### config.mk
export PLATFORM = ihp-sg13g2
export DESIGN_NAME = if_fetch_flat
export DESIGN_NICKNAME = d
export VERILOG_FILES = /design/src/rtl/cpu_pkg.sv /design/src/rtl/if_fetch_if.sv /design/src/rtl/fetch_fifo.sv /design/src/rtl/if_fetch.sv /design/src/flat_wrapper.sv
export SDC_FILE = /design/constraint.sdc
export NUM_CORES = 1
export LEC_CHECK = 0
export BUFFER_PORTS_ARGS = -buffer_cell sg13g2_buf_2
export CAP_MARGIN = 40
export CORE_MARGIN = 20
export CORE_UTILIZATION = 25
export CTS_CLUSTER_SIZE = 6
export DETAILED_ROUTE_END_ITERATION = 16
export HOLD_SLACK_MARGIN = 0.02
export PLACE_DENSITY = 0.49
export SKIP_LAST_GASP = 1
export SLEW_MARGIN = 15
export SYNTH_ARGS = -nofsm -noshare
export SYNTH_HDL_FRONTEND = slang
export SYNTH_SLANG_ARGS = --single-unit
### constraint.sdc
create_clock -name clk_i -period 2.49 [get_ports clk_i]
set_input_delay 0.747 -clock clk_i [delete_from_list [all_inputs] [get_ports clk_i]]
set_output_delay 0.747 -clock clk_i [all_outputs]
set_load 0.05 [all_outputs]
### src/rtl/cpu_pkg.sv
// Shared CPU front-end definitions: fetch FSM states, prefetch entry layout
// and architectural constants used by the fetch stage and its FIFO.
package cpu_pkg;

    localparam logic [31:0] NOP_INST         = 32'h0000_0000;
    localparam logic [31:0] RESET_PC_DEFAULT = 32'h0000_0000;

    typedef enum logic [1:0] {
        RESET,
        FETCH,
        DRAIN
    } fetch_state_e;

    typedef struct packed {
        logic [31:0] next_pc;
        logic [31:0] inst;
    } fetch_entry_t;

endpackage

### src/rtl/if_fetch_if.sv
// Bundle of the fetch stage's instruction-memory handshake and IF/ID-facing
// signals; master is the fetch stage, slave is memory plus the pipeline.
interface if_fetch_if;

    logic        stall_i;
    logic        branch_i;
    logic [31:0] branchAddr_i;
    logic        imemReq_o;
    logic [31:0] imemAddr_o;
    logic        imemAck_i;
    logic [31:0] imemData_i;
    logic [31:0] inst_o;
    logic [31:0] nextPC_o;
    logic        instValid_o;
    logic        IFFlush_o;

    modport master (
        input  stall_i, branch_i, branchAddr_i, imemAck_i, imemData_i,
        output imemReq_o, imemAddr_o, inst_o, nextPC_o, instValid_o, IFFlush_o
    );

    modport slave (
        output stall_i, branch_i, branchAddr_i, imemAck_i, imemData_i,
        input  imemReq_o, imemAddr_o, inst_o, nextPC_o, instValid_o, IFFlush_o
    );

endinterface

### src/rtl/fetch_fifo.sv
// Small circular prefetch buffer of {nextPC, inst} entries; flush beats
// push/pop, and a push into a full buffer is accepted only alongside a pop.
module fetch_fifo
    import cpu_pkg::*;
#(
    parameter int DEPTH = 2,
    parameter int CW    = $clog2(DEPTH + 1)
) (
    input  logic         clk_i,
    input  logic         start_i,
    input  logic         push_i,
    input  logic         pop_i,
    input  logic         flush_i,
    input  fetch_entry_t push_data_i,
    output fetch_entry_t head_o,
    output logic [CW-1:0] count_o
);

    localparam int PW = (DEPTH > 1) ? $clog2(DEPTH) : 1;

    fetch_entry_t  mem_q [DEPTH];
    fetch_entry_t  mem_d [DEPTH];
    logic [PW-1:0] rd_ptr_q, rd_ptr_d;
    logic [PW-1:0] wr_ptr_q, wr_ptr_d;
    logic [CW-1:0] count_q, count_d;
    logic          do_push, do_pop;

    function automatic logic [PW-1:0] ptr_inc(input logic [PW-1:0] p);
        return (p == PW'(DEPTH - 1)) ? '0 : p + PW'(1);
    endfunction

    always_comb begin
        mem_d    = mem_q;
        rd_ptr_d = rd_ptr_q;
        wr_ptr_d = wr_ptr_q;
        count_d  = count_q;
        do_pop   = pop_i && (count_q != '0);
        do_push  = push_i && ((count_q != CW'(DEPTH)) || do_pop);
        if (flush_i) begin
            rd_ptr_d = '0;
            wr_ptr_d = '0;
            count_d  = '0;
        end else begin
            if (do_push) begin
                mem_d[wr_ptr_q] = push_data_i;
                wr_ptr_d        = ptr_inc(wr_ptr_q);
            end
            if (do_pop) begin
                rd_ptr_d = ptr_inc(rd_ptr_q);
            end
            count_d = count_q + CW'(do_push) - CW'(do_pop);
        end
    end

    always_ff @(posedge clk_i) begin
        if (!start_i) begin
            for (int i = 0; i < DEPTH; i++) begin
                mem_q[i] <= '0;
            end
            rd_ptr_q <= '0;
            wr_ptr_q <= '0;
            count_q  <= '0;
        end else begin
            mem_q    <= mem_d;
            rd_ptr_q <= rd_ptr_d;
            wr_ptr_q <= wr_ptr_d;
            count_q  <= count_d;
        end
    end

    assign head_o  = mem_q[rd_ptr_q];
    assign count_o = count_q;

endmodule

### src/rtl/if_fetch.sv
// Instruction-fetch stage: keeps one memory request in flight, buffers
// returned words in a prefetch FIFO and redirects on ID-resolved branches.
module if_fetch
    import cpu_pkg::*;
#(
    parameter logic [31:0] RESET_PC   = RESET_PC_DEFAULT,
    parameter int          FIFO_DEPTH = 2
) (
    input logic        clk_i,
    input logic        start_i,
    if_fetch_if.master bus
);

    localparam int            CW      = $clog2(FIFO_DEPTH + 1);
    localparam int            NW      = CW + 1;
    localparam logic [NW-1:0] DEPTH_N = NW'(FIFO_DEPTH);

    fetch_state_e  state_q, state_d;
    logic [31:0]   fetch_pc_q, fetch_pc_d;
    logic [31:0]   addr_q, addr_d;
    logic          req_q, req_d;

    logic          push, pop, flush;
    fetch_entry_t  push_data, head;
    logic [CW-1:0] count;
    logic [NW-1:0] count_next;
    logic          ack, inst_valid;
    logic [31:0]   target, addr_plus4;

    assign target     = {bus.branchAddr_i[31:2], 2'b00};
    assign addr_plus4 = addr_q + 32'd4;
    assign ack        = req_q && bus.imemAck_i;
    assign inst_valid = (count != '0);
    assign push_data  = {addr_plus4, bus.imemData_i};

    // A new request only launches when nothing is in flight (or it was just
    // acked), so imemAddr_o never moves under a pending request.
    always_comb begin
        state_d    = state_q;
        fetch_pc_d = fetch_pc_q;
        addr_d     = addr_q;
        req_d      = req_q;
        push       = 1'b0;
        pop        = 1'b0;
        flush      = 1'b0;
        count_next = {1'b0, count};
        case (state_q)
            RESET: begin
                state_d = FETCH;
                req_d   = 1'b1;
                addr_d  = fetch_pc_q;
                if (bus.branch_i) begin
                    flush      = 1'b1;
                    fetch_pc_d = target;
                    addr_d     = target;
                end
            end
            FETCH: begin
                if (bus.branch_i) begin
                    flush      = 1'b1;
                    fetch_pc_d = target;
                    if (req_q && !bus.imemAck_i) begin
                        state_d = DRAIN;
                    end else begin
                        req_d  = 1'b1;
                        addr_d = target;
                    end
                end else begin
                    push = ack;
                    pop  = inst_valid && !bus.stall_i;
                    if (ack) begin
                        fetch_pc_d = addr_plus4;
                    end
                    count_next = {1'b0, count} + NW'(push) - NW'(pop);
                    req_d      = (count_next < DEPTH_N);
                    if (req_d && (!req_q || ack)) begin
                        addr_d = fetch_pc_d;
                    end
                end
            end
            DRAIN: begin
                flush = bus.branch_i;
                if (bus.branch_i) begin
                    fetch_pc_d = target;
                end
                if (ack) begin
                    state_d = FETCH;
                    req_d   = 1'b1;
                    addr_d  = fetch_pc_d;
                end
            end
            default: begin
                state_d = RESET;
            end
        endcase
    end

    always_ff @(posedge clk_i) begin
        if (!start_i) begin
            state_q    <= RESET;
            fetch_pc_q <= RESET_PC;
            addr_q     <= RESET_PC;
            req_q      <= 1'b0;
        end else begin
            state_q    <= state_d;
            fetch_pc_q <= fetch_pc_d;
            addr_q     <= addr_d;
            req_q      <= req_d;
        end
    end

    fetch_fifo #(
        .DEPTH (FIFO_DEPTH),
        .CW    (CW)
    ) u_fifo (
        .clk_i       (clk_i),
        .start_i     (start_i),
        .push_i      (push),
        .pop_i       (pop),
        .flush_i     (flush),
        .push_data_i (push_data),
        .head_o      (head),
        .count_o     (count)
    );

    assign bus.imemReq_o   = req_q;
    assign bus.imemAddr_o  = addr_q;
    assign bus.instValid_o = inst_valid;
    assign bus.inst_o      = inst_valid ? head.inst : NOP_INST;
    assign bus.nextPC_o    = inst_valid ? head.next_pc : 32'h0;
    assign bus.IFFlush_o   = bus.branch_i;

endmodule

### src/flat_wrapper.sv
// flat-port wrapper written by rule: the top's interface ports become plain ports
module if_fetch_flat import cpu_pkg::*;
#(
    parameter logic [31:0] RESET_PC   = RESET_PC_DEFAULT,
    parameter int          FIFO_DEPTH = 2
)
  (clk_i, start_i, bus_stall_i, bus_branch_i, bus_branchAddr_i, bus_imemAck_i, bus_imemData_i, bus_imemReq_o, bus_imemAddr_o, bus_inst_o, bus_nextPC_o, bus_instValid_o, bus_IFFlush_o);
  if_fetch_if bus_i ();
  input logic clk_i;
  input logic start_i;
  input wire logic [$bits(bus_i.stall_i)-1:0] bus_stall_i;
  input wire logic [$bits(bus_i.branch_i)-1:0] bus_branch_i;
  input wire logic [$bits(bus_i.branchAddr_i)-1:0] bus_branchAddr_i;
  input wire logic [$bits(bus_i.imemAck_i)-1:0] bus_imemAck_i;
  input wire logic [$bits(bus_i.imemData_i)-1:0] bus_imemData_i;
  output wire logic [$bits(bus_i.imemReq_o)-1:0] bus_imemReq_o;
  output wire logic [$bits(bus_i.imemAddr_o)-1:0] bus_imemAddr_o;
  output wire logic [$bits(bus_i.inst_o)-1:0] bus_inst_o;
  output wire logic [$bits(bus_i.nextPC_o)-1:0] bus_nextPC_o;
  output wire logic [$bits(bus_i.instValid_o)-1:0] bus_instValid_o;
  output wire logic [$bits(bus_i.IFFlush_o)-1:0] bus_IFFlush_o;
  assign bus_i.stall_i = bus_stall_i;
  assign bus_i.branch_i = bus_branch_i;
  assign bus_i.branchAddr_i = bus_branchAddr_i;
  assign bus_i.imemAck_i = bus_imemAck_i;
  assign bus_i.imemData_i = bus_imemData_i;
  assign bus_imemReq_o = bus_i.imemReq_o;
  assign bus_imemAddr_o = bus_i.imemAddr_o;
  assign bus_inst_o = bus_i.inst_o;
  assign bus_nextPC_o = bus_i.nextPC_o;
  assign bus_instValid_o = bus_i.instValid_o;
  assign bus_IFFlush_o = bus_i.IFFlush_o;
  if_fetch #(.RESET_PC(RESET_PC), .FIFO_DEPTH(FIFO_DEPTH)) u_core (.clk_i(clk_i), .start_i(start_i), .bus(bus_i));
endmodule
==> metrics.txt, run 1 <==
mean routed wirelength per cell=just under 30 um; clock-pin slew on the worst setup and hold paths=~0.020 ns; Area Overhead vs Synth=26.3%; number of hold violations in the final report=0; fmax=458 MHz; crit path time final=roughly 2.2 ns; post-synthesis xor/xnor area fraction=0.0205; clock power share=0.449; final core occ=0.323; WHS=between 0.2 and 0.3 ns; vias in the first global route=a little under 10000; Sinks on Clock Net=around 200; root buf cell=buf_16; max-slew violation count=0; fin crit share=0.877; Reg2Reg Capture Point=u_core.bus.imemAddr_o[24]; via/cell ratio=about 5.5; synthesis-stage register bit count=199; DRC viols=0; multiplexer share of the synthesized area=0.108; Worst Skew=between 0.004 and 0.005 ns; failing checks=max-fanout violations; Hold Path End=u_core.bus.imemAddr_o[1]; initial drt markers=around 250; tap cell count=0; switch share=0.173; CTS tree=done; all-layer global routing usage=0.0596; simple-gate share of the synthesized area=0.191; largest net degree at the start of global routing=17; Clock Latency Late Sink=approximately 0.30 ns; antenna violations before repair=0; die height=about 320 um; Critical Path RT=about 1.7 ns; Crit path depth=6; Routed WL=between 40000 and 50000 um; crit-path max FO=8; Finished Layout Cells=1618; number of port buffers=about 170; fill count=a little over 5000; internal power=~7500 uW; Multi-input gate area=between 0.008 and 0.009 mm^2; hold_sp=u_core.fetch_pc_q[1]; Post-DRT Antenna Nets=0; crit path DAT=1.44 ns; ys flop type=dfrbpq_1; family with the most delay on the worst path=buffers and inverters; Setup CP Type=reg -> out; class of the tightest hold or removal check=reg -> reg; grt total ovfl=0; Net Switching=~1600 uW; Synth cell types=35; RSZ-0062 raised after global routing=false; Flop pwr share=0.498; first-pass GRT wire length=approximately 70000 um; post-synthesis sequential area ratio=0.492; TritonCTS Buffers=slightly below 50; detailed placement HPWL=about 37000 um; depth of the CTS H-tree=5; starting density of the core=0.256; combinational share of power=0.053; die area=0.103 mm^2; Seq. cell area=0.00975 mm^2; Final Setup Violations=0; Max Cap Viol=0; CP max-delay cell=dfrbpq_1; DR pass1 iterations=4; share of layout cells above drive strength 1=0.156; Core Footprint=0.0776 mm^2; syn avg cell area=17.0 um^2; Ports=between 150 and 200; hold depth=2; Post-Syn Area=approximately 0.02 mm^2; setup bufs post-CTS=0; largest family of logic cells by synthesized area=simple AND/OR/NAND/NOR gates; compound-gate portion of the synthesized area=0.128; Reg2Reg Launch Point=u_core.bus.imemAddr_o[3]; max-fanout violation count=1; global placement routability congestion=between 0.5 and 0.6; Yosys Warn Count=1; Setup TNS=0 ns; Buf+Inv Stages, Crit Path=4; worst reg-to-reg path cell count=8; routed via count=8966; leak pwr=between 3 and 4 uW; crit end category=output port; P per Cell Area=between 300 and 400 mW/mm^2; reg2reg setup slack=0.45 ns; dpl cells=around 1600; die width=roughly 320 um; Final nets=between 1500 and 2000; FP Rows=between 70 and 80; ANT cells=0; Peak VDD IR=between 10 and 15 mV; CP cell instances=buf_2, buf_1, buf_1, nand2_1, a21oi_1, buf_2; Rel. slew slack=0.843; Critical Path Start Type=register; commonest non-fill, non-tap cells in the layout=199 x dfrbpq_1, 199 x tiehi, 191 x buf_2; Worst Max-Slew Pin Slew=between 0.3 and 0.4 ns; outcome=complete, but fails checks; Mapped Cells=about 1200; clock buffer depth=3; Crit path largest cell delay=between 0.2 and 0.3 ns
==> final cells by class <==
type	instances	share of cell area
multi-input cells	843	0.354
tie cells	199	0.0577
clock buffers	49	0.0887
clock inverters	7	0.00152
inverters	10	0.00225
repair buffers	311	0.107
flip-flops and latches	199	0.389
==> routing by layer <==
layer   track usage  vias up  wire length, um
Metal1            -     4830                -
Metal2        0.131     4080            23100
Metal3        0.109       56            23300
Metal4            0        0              240
Metal5            0        -                0
==> through the flow <==
stage	instance area, um^2	power (uW)	worst slack [ns]
after floorplan	21300	4860	0.527
after global placement	22800	5010	0.212
after detailed placement	22800	5010	0.203
after CTS	25000	9100	0.0920
after global routing	25000	9310	0.0310
final	25000	9040	0.307
==> flip-flops by register name, summed over array words and instances (netlist names) <==
register and count:
u_core.u_fifo.mem_q 128, u_core.state_q 2, u_core.fetch_pc_q 32, u_core.u_fifo.wr_ptr_q 1, u_core.bus.imemAddr_o 32, u_core.u_fifo.count_o 2, u_core.u_fifo.rd_ptr_q 1, u_core.bus.imemReq_o 1
==> cells by family (layout without fill, tap and decap cells) <==
family | after synthesis | in the layout
flip-flops | 199 | 199
AO/OA/AOI/OAI | 269 | 269
other | 1 | 199
AND/OR/NAND/NOR | 428 | 428
XOR/XNOR | 28 | 28
buffers and inverters | 123 | 377
multiplexers | 118 | 118
==> worst max-delay path by stage <==
stage | start | to | slack [ns]
2_1_floorplan | bus_branch_i | u_core.u_fifo.mem_q[15] | 0.53
3_3_place_gp | bus_branch_i | u_core.u_fifo.mem_q[43] | 0.21
3_5_place_dp | bus_branch_i | u_core.u_fifo.mem_q[48] | 0.20
4_1_cts | u_core.u_fifo.count_o[0] | bus_nextPC_o[13] | 0.09
5_1_grt | u_core.u_fifo.rd_ptr_q | bus_nextPC_o[14] | 0.03
6_report | u_core.u_fifo.rd_ptr_q | bus_nextPC_o[16] | 0.31
==> synthesized netlist by cell type, types with 2 or more instances <==
cell type / instances / share of area
and3_1: 15 / 0.0096
buf_8: 17 / 0.020
buf_2: 14 / 0.0064
nand4_1: 16 / 0.0088
buf_4: 4 / 0.0029
inv_1: 9 / 0.0025
nor2_1: 42 / 0.015
a21o_1: 4 / 0.0026
nor3_1: 4 / 0.0018
a21oi_1: 145 / 0.066
buf_1: 78 / 0.029
nand3b_1: 4 / 0.0026
and4_1: 2 / 0.0015
a221oi_1: 13 / 0.0095
xor2_1: 5 / 0.0037
o21ai_1: 102 / 0.047
dfrbpq_1: 199 / 0.49
mux2_1: 118 / 0.11
nand3_1: 20 / 0.0091
nor4_1: 3 / 0.0016
nor2b_1: 13 / 0.0059
or2_1: 2 / 0.00091
nand2_1: 101 / 0.037
and2_1: 126 / 0.058
a22oi_1: 5 / 0.0027
nor4_2: 2 / 0.0022
nand2b_1: 73 / 0.033
xnor2_1: 23 / 0.017
==> power by group through the flow <==
stage / combinational (uW) / sequential [uW] / clock [uW]
after global placement: 482 / 4530 / 0
after floorplan: 285 / 4570 / 0
after detailed placement: 482 / 4530 / 0
final: 480 / 4500 / 4060
after global routing: 537 / 4510 / 4260
after CTS: 485 / 4500 / 4120
==> worst reg2reg max path, stage delays in order, from the launching register on <==
cell      delay [ns]
dfrbpq_1        0.27
nand4_1         0.33
nor4_2          0.39
buf_2           0.22
buf_1           0.14
nand4_1         0.13
xor2_1          0.21
a21o_1          0.17
a21oi_1         0.06
==> timing repair <==
item / 4_1_cts / 5_1_grt
hold buffers: 0 / 0
endpoints found under the setup margin: 0 / 10
gates resized for setup: 0 / 1
No activity file was read; power rests on OpenSTA's default activity.
==> run 2, diff against run 1 <==
- CORE_MARGIN: 20 -> unset
- SYNTH_HIERARCHICAL: unset -> 1
==> metrics.txt, run 2 <==
pre-CTS setup slack=~0.12 ns; DRC viols=0; fmax=449 MHz; leak pwr=3.81 uW; FP Rows=77; largest cells by area after synthesis=dfrbpq_1 45%, and2_1 12%, mux2_2 9.4%; Final Setup Violations=0; Routed WL=~51000 um; share of layout cells above drive strength 1=0.205; Post-DRT Antenna Nets=0; Setup WS post-layout=between 0.2 and 0.3 ns; grt total ovfl=0; post-synthesis sequential area ratio=0.447; Rel. slew slack=0.833; crit path DAT=~1.5 ns; global placement routability congestion=a little over 0.5; P per Cell Area=between 300 and 400 mW/mm^2; commonest non-fill, non-tap cell in the layout=and2_1; all-layer global routing usage=0.0614; Yosys Warn Count=5; Sinks on Clock Net=199; Final nets=around 1800; vias in the first global route=around 11000; number of hold violations in the final report=0; ANT cells=0; syn avg cell area=~17 um^2; Mapped Cells=~1300; via/cell ratio=around 5.7; depth of the CTS H-tree=5; Setup TNS=0 ns; Post-Syn Area=0.0218 mm^2; die width=roughly 330 um; final core occ=0.317; Ports=approximately 170; number of port buffers=roughly 170; die height=roughly 330 um; TritonCTS Buffers=49; most common cell in the netlist=and2_1; commonest non-fill, non-tap cells in the layout=277 x and2_1, 199 x dfrbpq_1, 199 x tiehi; tap cell count=0; crit path time final=2.23 ns; ys flop type=dfrbpq_1; Crit path largest cell delay=around 0.3 ns; crit-path max FO=8; Peak VDD IR=about 5.5 mV; DR pass1 iterations=4; CP cell instances=or2_1, buf_1, buf_1, and2_1, buf_2; first-pass GRT wire length=approximately 77000 um; top cells by count, synth=277 x and2_1, 199 x dfrbpq_1, 103 x mux2_2; clock buffer depth=3; Synth cell types=34; mean routed wirelength per cell=between 20 and 30 um; cell taking the most area after synthesis=dfrbpq_1; Clock Latency Late Sink=0.30 ns; Max Cap Viol=0; failing checks=max-fanout violations; synthesis-stage register bit count=about 200; max reg flops=roughly 130; setup bufs post-CTS=0; die area=between 0.1 and 0.15 mm^2; CP max-delay cell=or2_1; antenna violations before repair=0; crit end category=output port; clock-pin slew on the worst setup and hold paths=0.02 ns; Top reg by flops=u_core/u_fifo/mem_q; Area Overhead vs Synth=24.6%; Core Footprint=roughly 0.086 mm^2; routed via count=about 10000; CTS resizes=0; Worst Skew=about 0.0060 ns; max-fanout violation count=1; root buf cell=buf_16; cts hold-fix bufs=0; outcome=complete, but fails checks; initial drt markers=around 340; starting density of the core=0.254; RSZ-0062 raised after global routing=false; Critical Path Start Type=register; max-slew violation count=0; fin crit share=0.894; class of the tightest hold or removal check=reg -> reg; Critical Path RT=roughly 1.7 ns; Setup CP Type=reg -> out; cell mode on critical path=buf_1; largest net degree at the start of global routing=17; CTS tree=done; Worst Max-Slew Pin Slew=between 0.4 and 0.5 ns; detailed placement HPWL=between 40000 and 50000 um; Yosys top cell area share=0.447
[run 2: changes by cell type after synthesis, moves of 17 or more]
| cell | previous run | this run |
|---|---|---|
| a21oi_1 | 145 | 78 |
| nor3_1 | 4 | 22 |
| mux2_1 | 118 | 94 |
| nor4_1 | 3 | 20 |
| nand2b_1 | 73 | 11 |
| a21o_1 | 4 | 32 |
| mux2_2 | 0 | 103 |
| nand2_1 | 101 | 41 |
| inv_1 | 9 | 43 |
| o21ai_1 | 102 | 55 |
| and2_1 | 126 | 277 |
[run 2: logic make-up after synthesis]
| kind of cell | after synthesis | synth area share |
|---|---|---|
| muxes | 197 | 0.172 |
| AOI/OAI and AO/OA | 196 | 0.0939 |
| other | 2 | 0.000665 |
| xor gates and xnor gates | 29 | 0.0193 |
| DFF | 199 | 0.447 |
| and+or+nand+nor | 477 | 0.202 |
| buffers and inverters | 162 | 0.0653 |
[run 2: layer usage]
layer | part of all wire | routed length (um) | global-route usage
Metal5 | 0.00039 | 20 | 0
Metal4 | 0.0089 | 459 | 0.0000388
Metal3 | 0.49 | 25100 | 0.110
Metal2 | 0.50 | 25900 | 0.138
[run 2: area by class of cell]
| cell class | instances | area, um^2 |
|---|---|---|
| multi-input cells | 899 | 10600 |
| flip-flops and latches | 199 | 9750 |
| inverters | 43 | 234 |
| fillers | 5695 | 58600 |
| clock buffers | 49 | 2220 |
| repair buffers | 329 | 2880 |
| tie cells | 199 | 1440 |
| clock inverters | 7 | 38.1 |
[run 2: metrics by stage]
step                cells  area (um^2)  total power (uW)  hold slack, ns
floorplan            1459        23300              4870           0.273
global placement     1669        24900              5070           0.281
detailed placement   1669        24900              5070           0.286
CTS                  1725        27200              9150           0.292
global route         1725        27200              9360           0.314
finish               1725        27200              9100           0.296
[run 2: worst paths after layout]
kind                            slack (ns)  depth (start not counted)                      from                        to
worst max-delay path                  0.26                          5  u_core/u_fifo/count_o[1]             bus_inst_o[4]
worst min register to register        0.30                          2      u_core/fetch_pc_q[0]  u_core/bus.imemAddr_o[0]
worst max register to register        0.45                          7  u_core/bus.imemAddr_o[4]  u_core/u_fifo/mem_q[124]
worst min-delay path                  0.30                          2      u_core/fetch_pc_q[0]  u_core/bus.imemAddr_o[0]
[run 2: critical path: cells and delay by family, from the launching register on]
kind / cells / cell delay, ns
buffers and inverters: 3 / 0.53
AND/OR/NAND/NOR: 2 / 0.42
flip-flops: 1 / 0.23
[run 2: power by group]
group          switching (uW)  internal [uW]
clock                    1200           2860
sequential               55.8           4430
combinational             358            189
==> run 3, diff against run 2 <==
- REMOVE_ABC_BUFFERS: unset -> 1
==> metrics.txt, run 3 (same netlist as run 2, synthesis figures left out) <==
Critical Path Start Type=register; detailed placement HPWL=41600 um; RSZ-0062 raised after global routing=false; Top reg by flops=u_core/u_fifo/mem_q; WHS=0.295 ns; die width=330 um; Routed WL=52800 um; die area=between 0.1 and 0.15 mm^2; crit-path max FO=8; via/cell ratio=between 5 and 6; starting density of the core=0.254; Worst Skew=around 0.0075 ns; Finished Cell Area=between 0.02 and 0.03 mm^2; Max Cap Viol=0; Setup WS post-layout=0.248 ns; placement-stage cell area=roughly 0.025 mm^2; largest net degree at the start of global routing=17; combinational share of power=0.061; Area Overhead vs Synth=25.6%; crit path to=bus_nextPC_o[18]; clock buffer depth=3; CP Launch Point=u_core/u_fifo/rd_ptr_q; class of the tightest hold or removal check=reg -> reg; share of layout cells above drive strength 1=0.209; crit end category=output port; ANT cells=0; WL Metal3=~25000 um; CTS tree=done; FP Rows=77; Setup CP Type=reg -> out; final core occ=0.319; fmax=approximately 450 MHz; Critical Path RT=1.74 ns; Rel. slew slack=0.819; cts hold-fix bufs=0; all-layer global routing usage=0.0638; die height=330 um; leak pwr=roughly 3.8 uW; Clock Latency Late Sink=0.30 ns; max reg flops=128; Reg2Reg Capture Point=u_core/u_fifo/mem_q[114]; worst reg-to-reg path cell count=8; reg2reg setup slack=about 0.60 ns; hold depth=2; TritonCTS Buffers=49; global placement routability congestion=around 0.51; Worst Max-Slew Pin Slew=0.453 ns; Final Setup Violations=0; fin crit share=0.900; failing checks=max-fanout violations; DRC viols=0; depth of the CTS H-tree=5; WL Metal2=26700 um; Core Footprint=0.0858 mm^2; Post-DRT Antenna Nets=0; root buf cell=buf_16; Reg2Reg Launch Point=u_core/bus.imemAddr_o[3]; number of hold violations in the final report=0; first-pass GRT wire length=~79000 um; DR pass1 iterations=4; P per Cell Area=332 mW/mm^2; Flop pwr share=0.494; pre-CTS setup slack=0.105 ns; outcome=complete, but fails checks; routed length on Metal4=between 900 and 1000 um; initial drt markers=slightly above 500; grt total ovfl=0; Final nets=1802; commonest non-fill, non-tap cells in the layout=277 x and2_1, 199 x dfrbpq_1, 199 x tiehi; max-fanout violation count=1; switch share=0.177; clock-pin slew on the worst setup and hold paths=around 0.02 ns; routed via count=between 9000 and 10000; mean routed wirelength per cell=~30 um; crit path DAT=1.49 ns; Sinks on Clock Net=about 200; clock power share=0.445; internal power=approximately 7500 uW; Ports=168; Peak VDD IR=between 5 and 6 mV; crit path time final=about 2.2 ns; number of port buffers=~170; tap cell count=0; Net Switching=approximately 1600 uW; commonest non-fill, non-tap cell in the layout=and2_1; antenna violations before repair=0; max-slew violation count=0; vias in the first global route=between 10000 and 15000
run 3: metal layers:
layer,share of wire,global-route usage,up-vias
Metal5,0,0,-
Metal4,0.019,0.00112,0
Metal3,0.48,0.111,117
Metal2,0.50,0.145,4447
Metal1,-,-,5247
run 3: worst min-delay path by stage:
stage	startpoint	end
floorplan	u_core/fetch_pc_q[0]	u_core/bus.imemAddr_o[0]
global placement	u_core/fetch_pc_q[2]	u_core/fetch_pc_q[2]
detailed placement	u_core/fetch_pc_q[2]	u_core/fetch_pc_q[2]
CTS	u_core/fetch_pc_q[1]	u_core/bus.imemAddr_o[1]
global route	u_core/fetch_pc_q[1]	u_core/bus.imemAddr_o[1]
finish	u_core/fetch_pc_q[2]	u_core/fetch_pc_q[2]
run 3: layout make-up:
| cell class | count | area, um^2 |
|---|---|---|
| clock inverter | 7 | 38.1 |
| timing repair buffer | 342 | 3080 |
| clock buffer | 49 | 2220 |
| fill | 5695 | 58400 |
| sequential | 199 | 9750 |
| inverter | 43 | 234 |
| tie | 199 | 1440 |
| multi-input combinational | 899 | 10600 |
run 3: critical path, stage by stage (launching register included):
cell and delay [ns]:
dfrbpq_1 0.37, buf_1 0.36, mux2_1 0.26, and2_1 0.08, buf_2 0.13
run 3: repair_timing:
action / in CTS / in global routing
gates resized for setup: 0 / 1
endpoints found under the setup margin: 0 / 11
setup buffers: 0 / 0
run 3: per-stage QoR:
| step | power [uW] | setup TNS (ns) | std cells |
|---|---|---|---|
| after floorplan | 4820 | -356.03 | 1340 |
| after global placement | 5070 | 0 | 1682 |
| after detailed placement | 5080 | 0 | 1682 |
| after CTS | 9170 | 0 | 1738 |
| after global routing | 9380 | 0 | 1738 |
| final | 9100 | 0 | 1738 |
run 3: power groups by stage:
stage	sequential, uW	combinational, uW	clock, uW
2_1_floorplan	4570	251	0
5_1_grt	4500	616	4260
3_3_place_gp	4530	549	0
6_report	4490	553	4050
3_5_place_dp	4530	553	0
4_1_cts	4490	556	4120
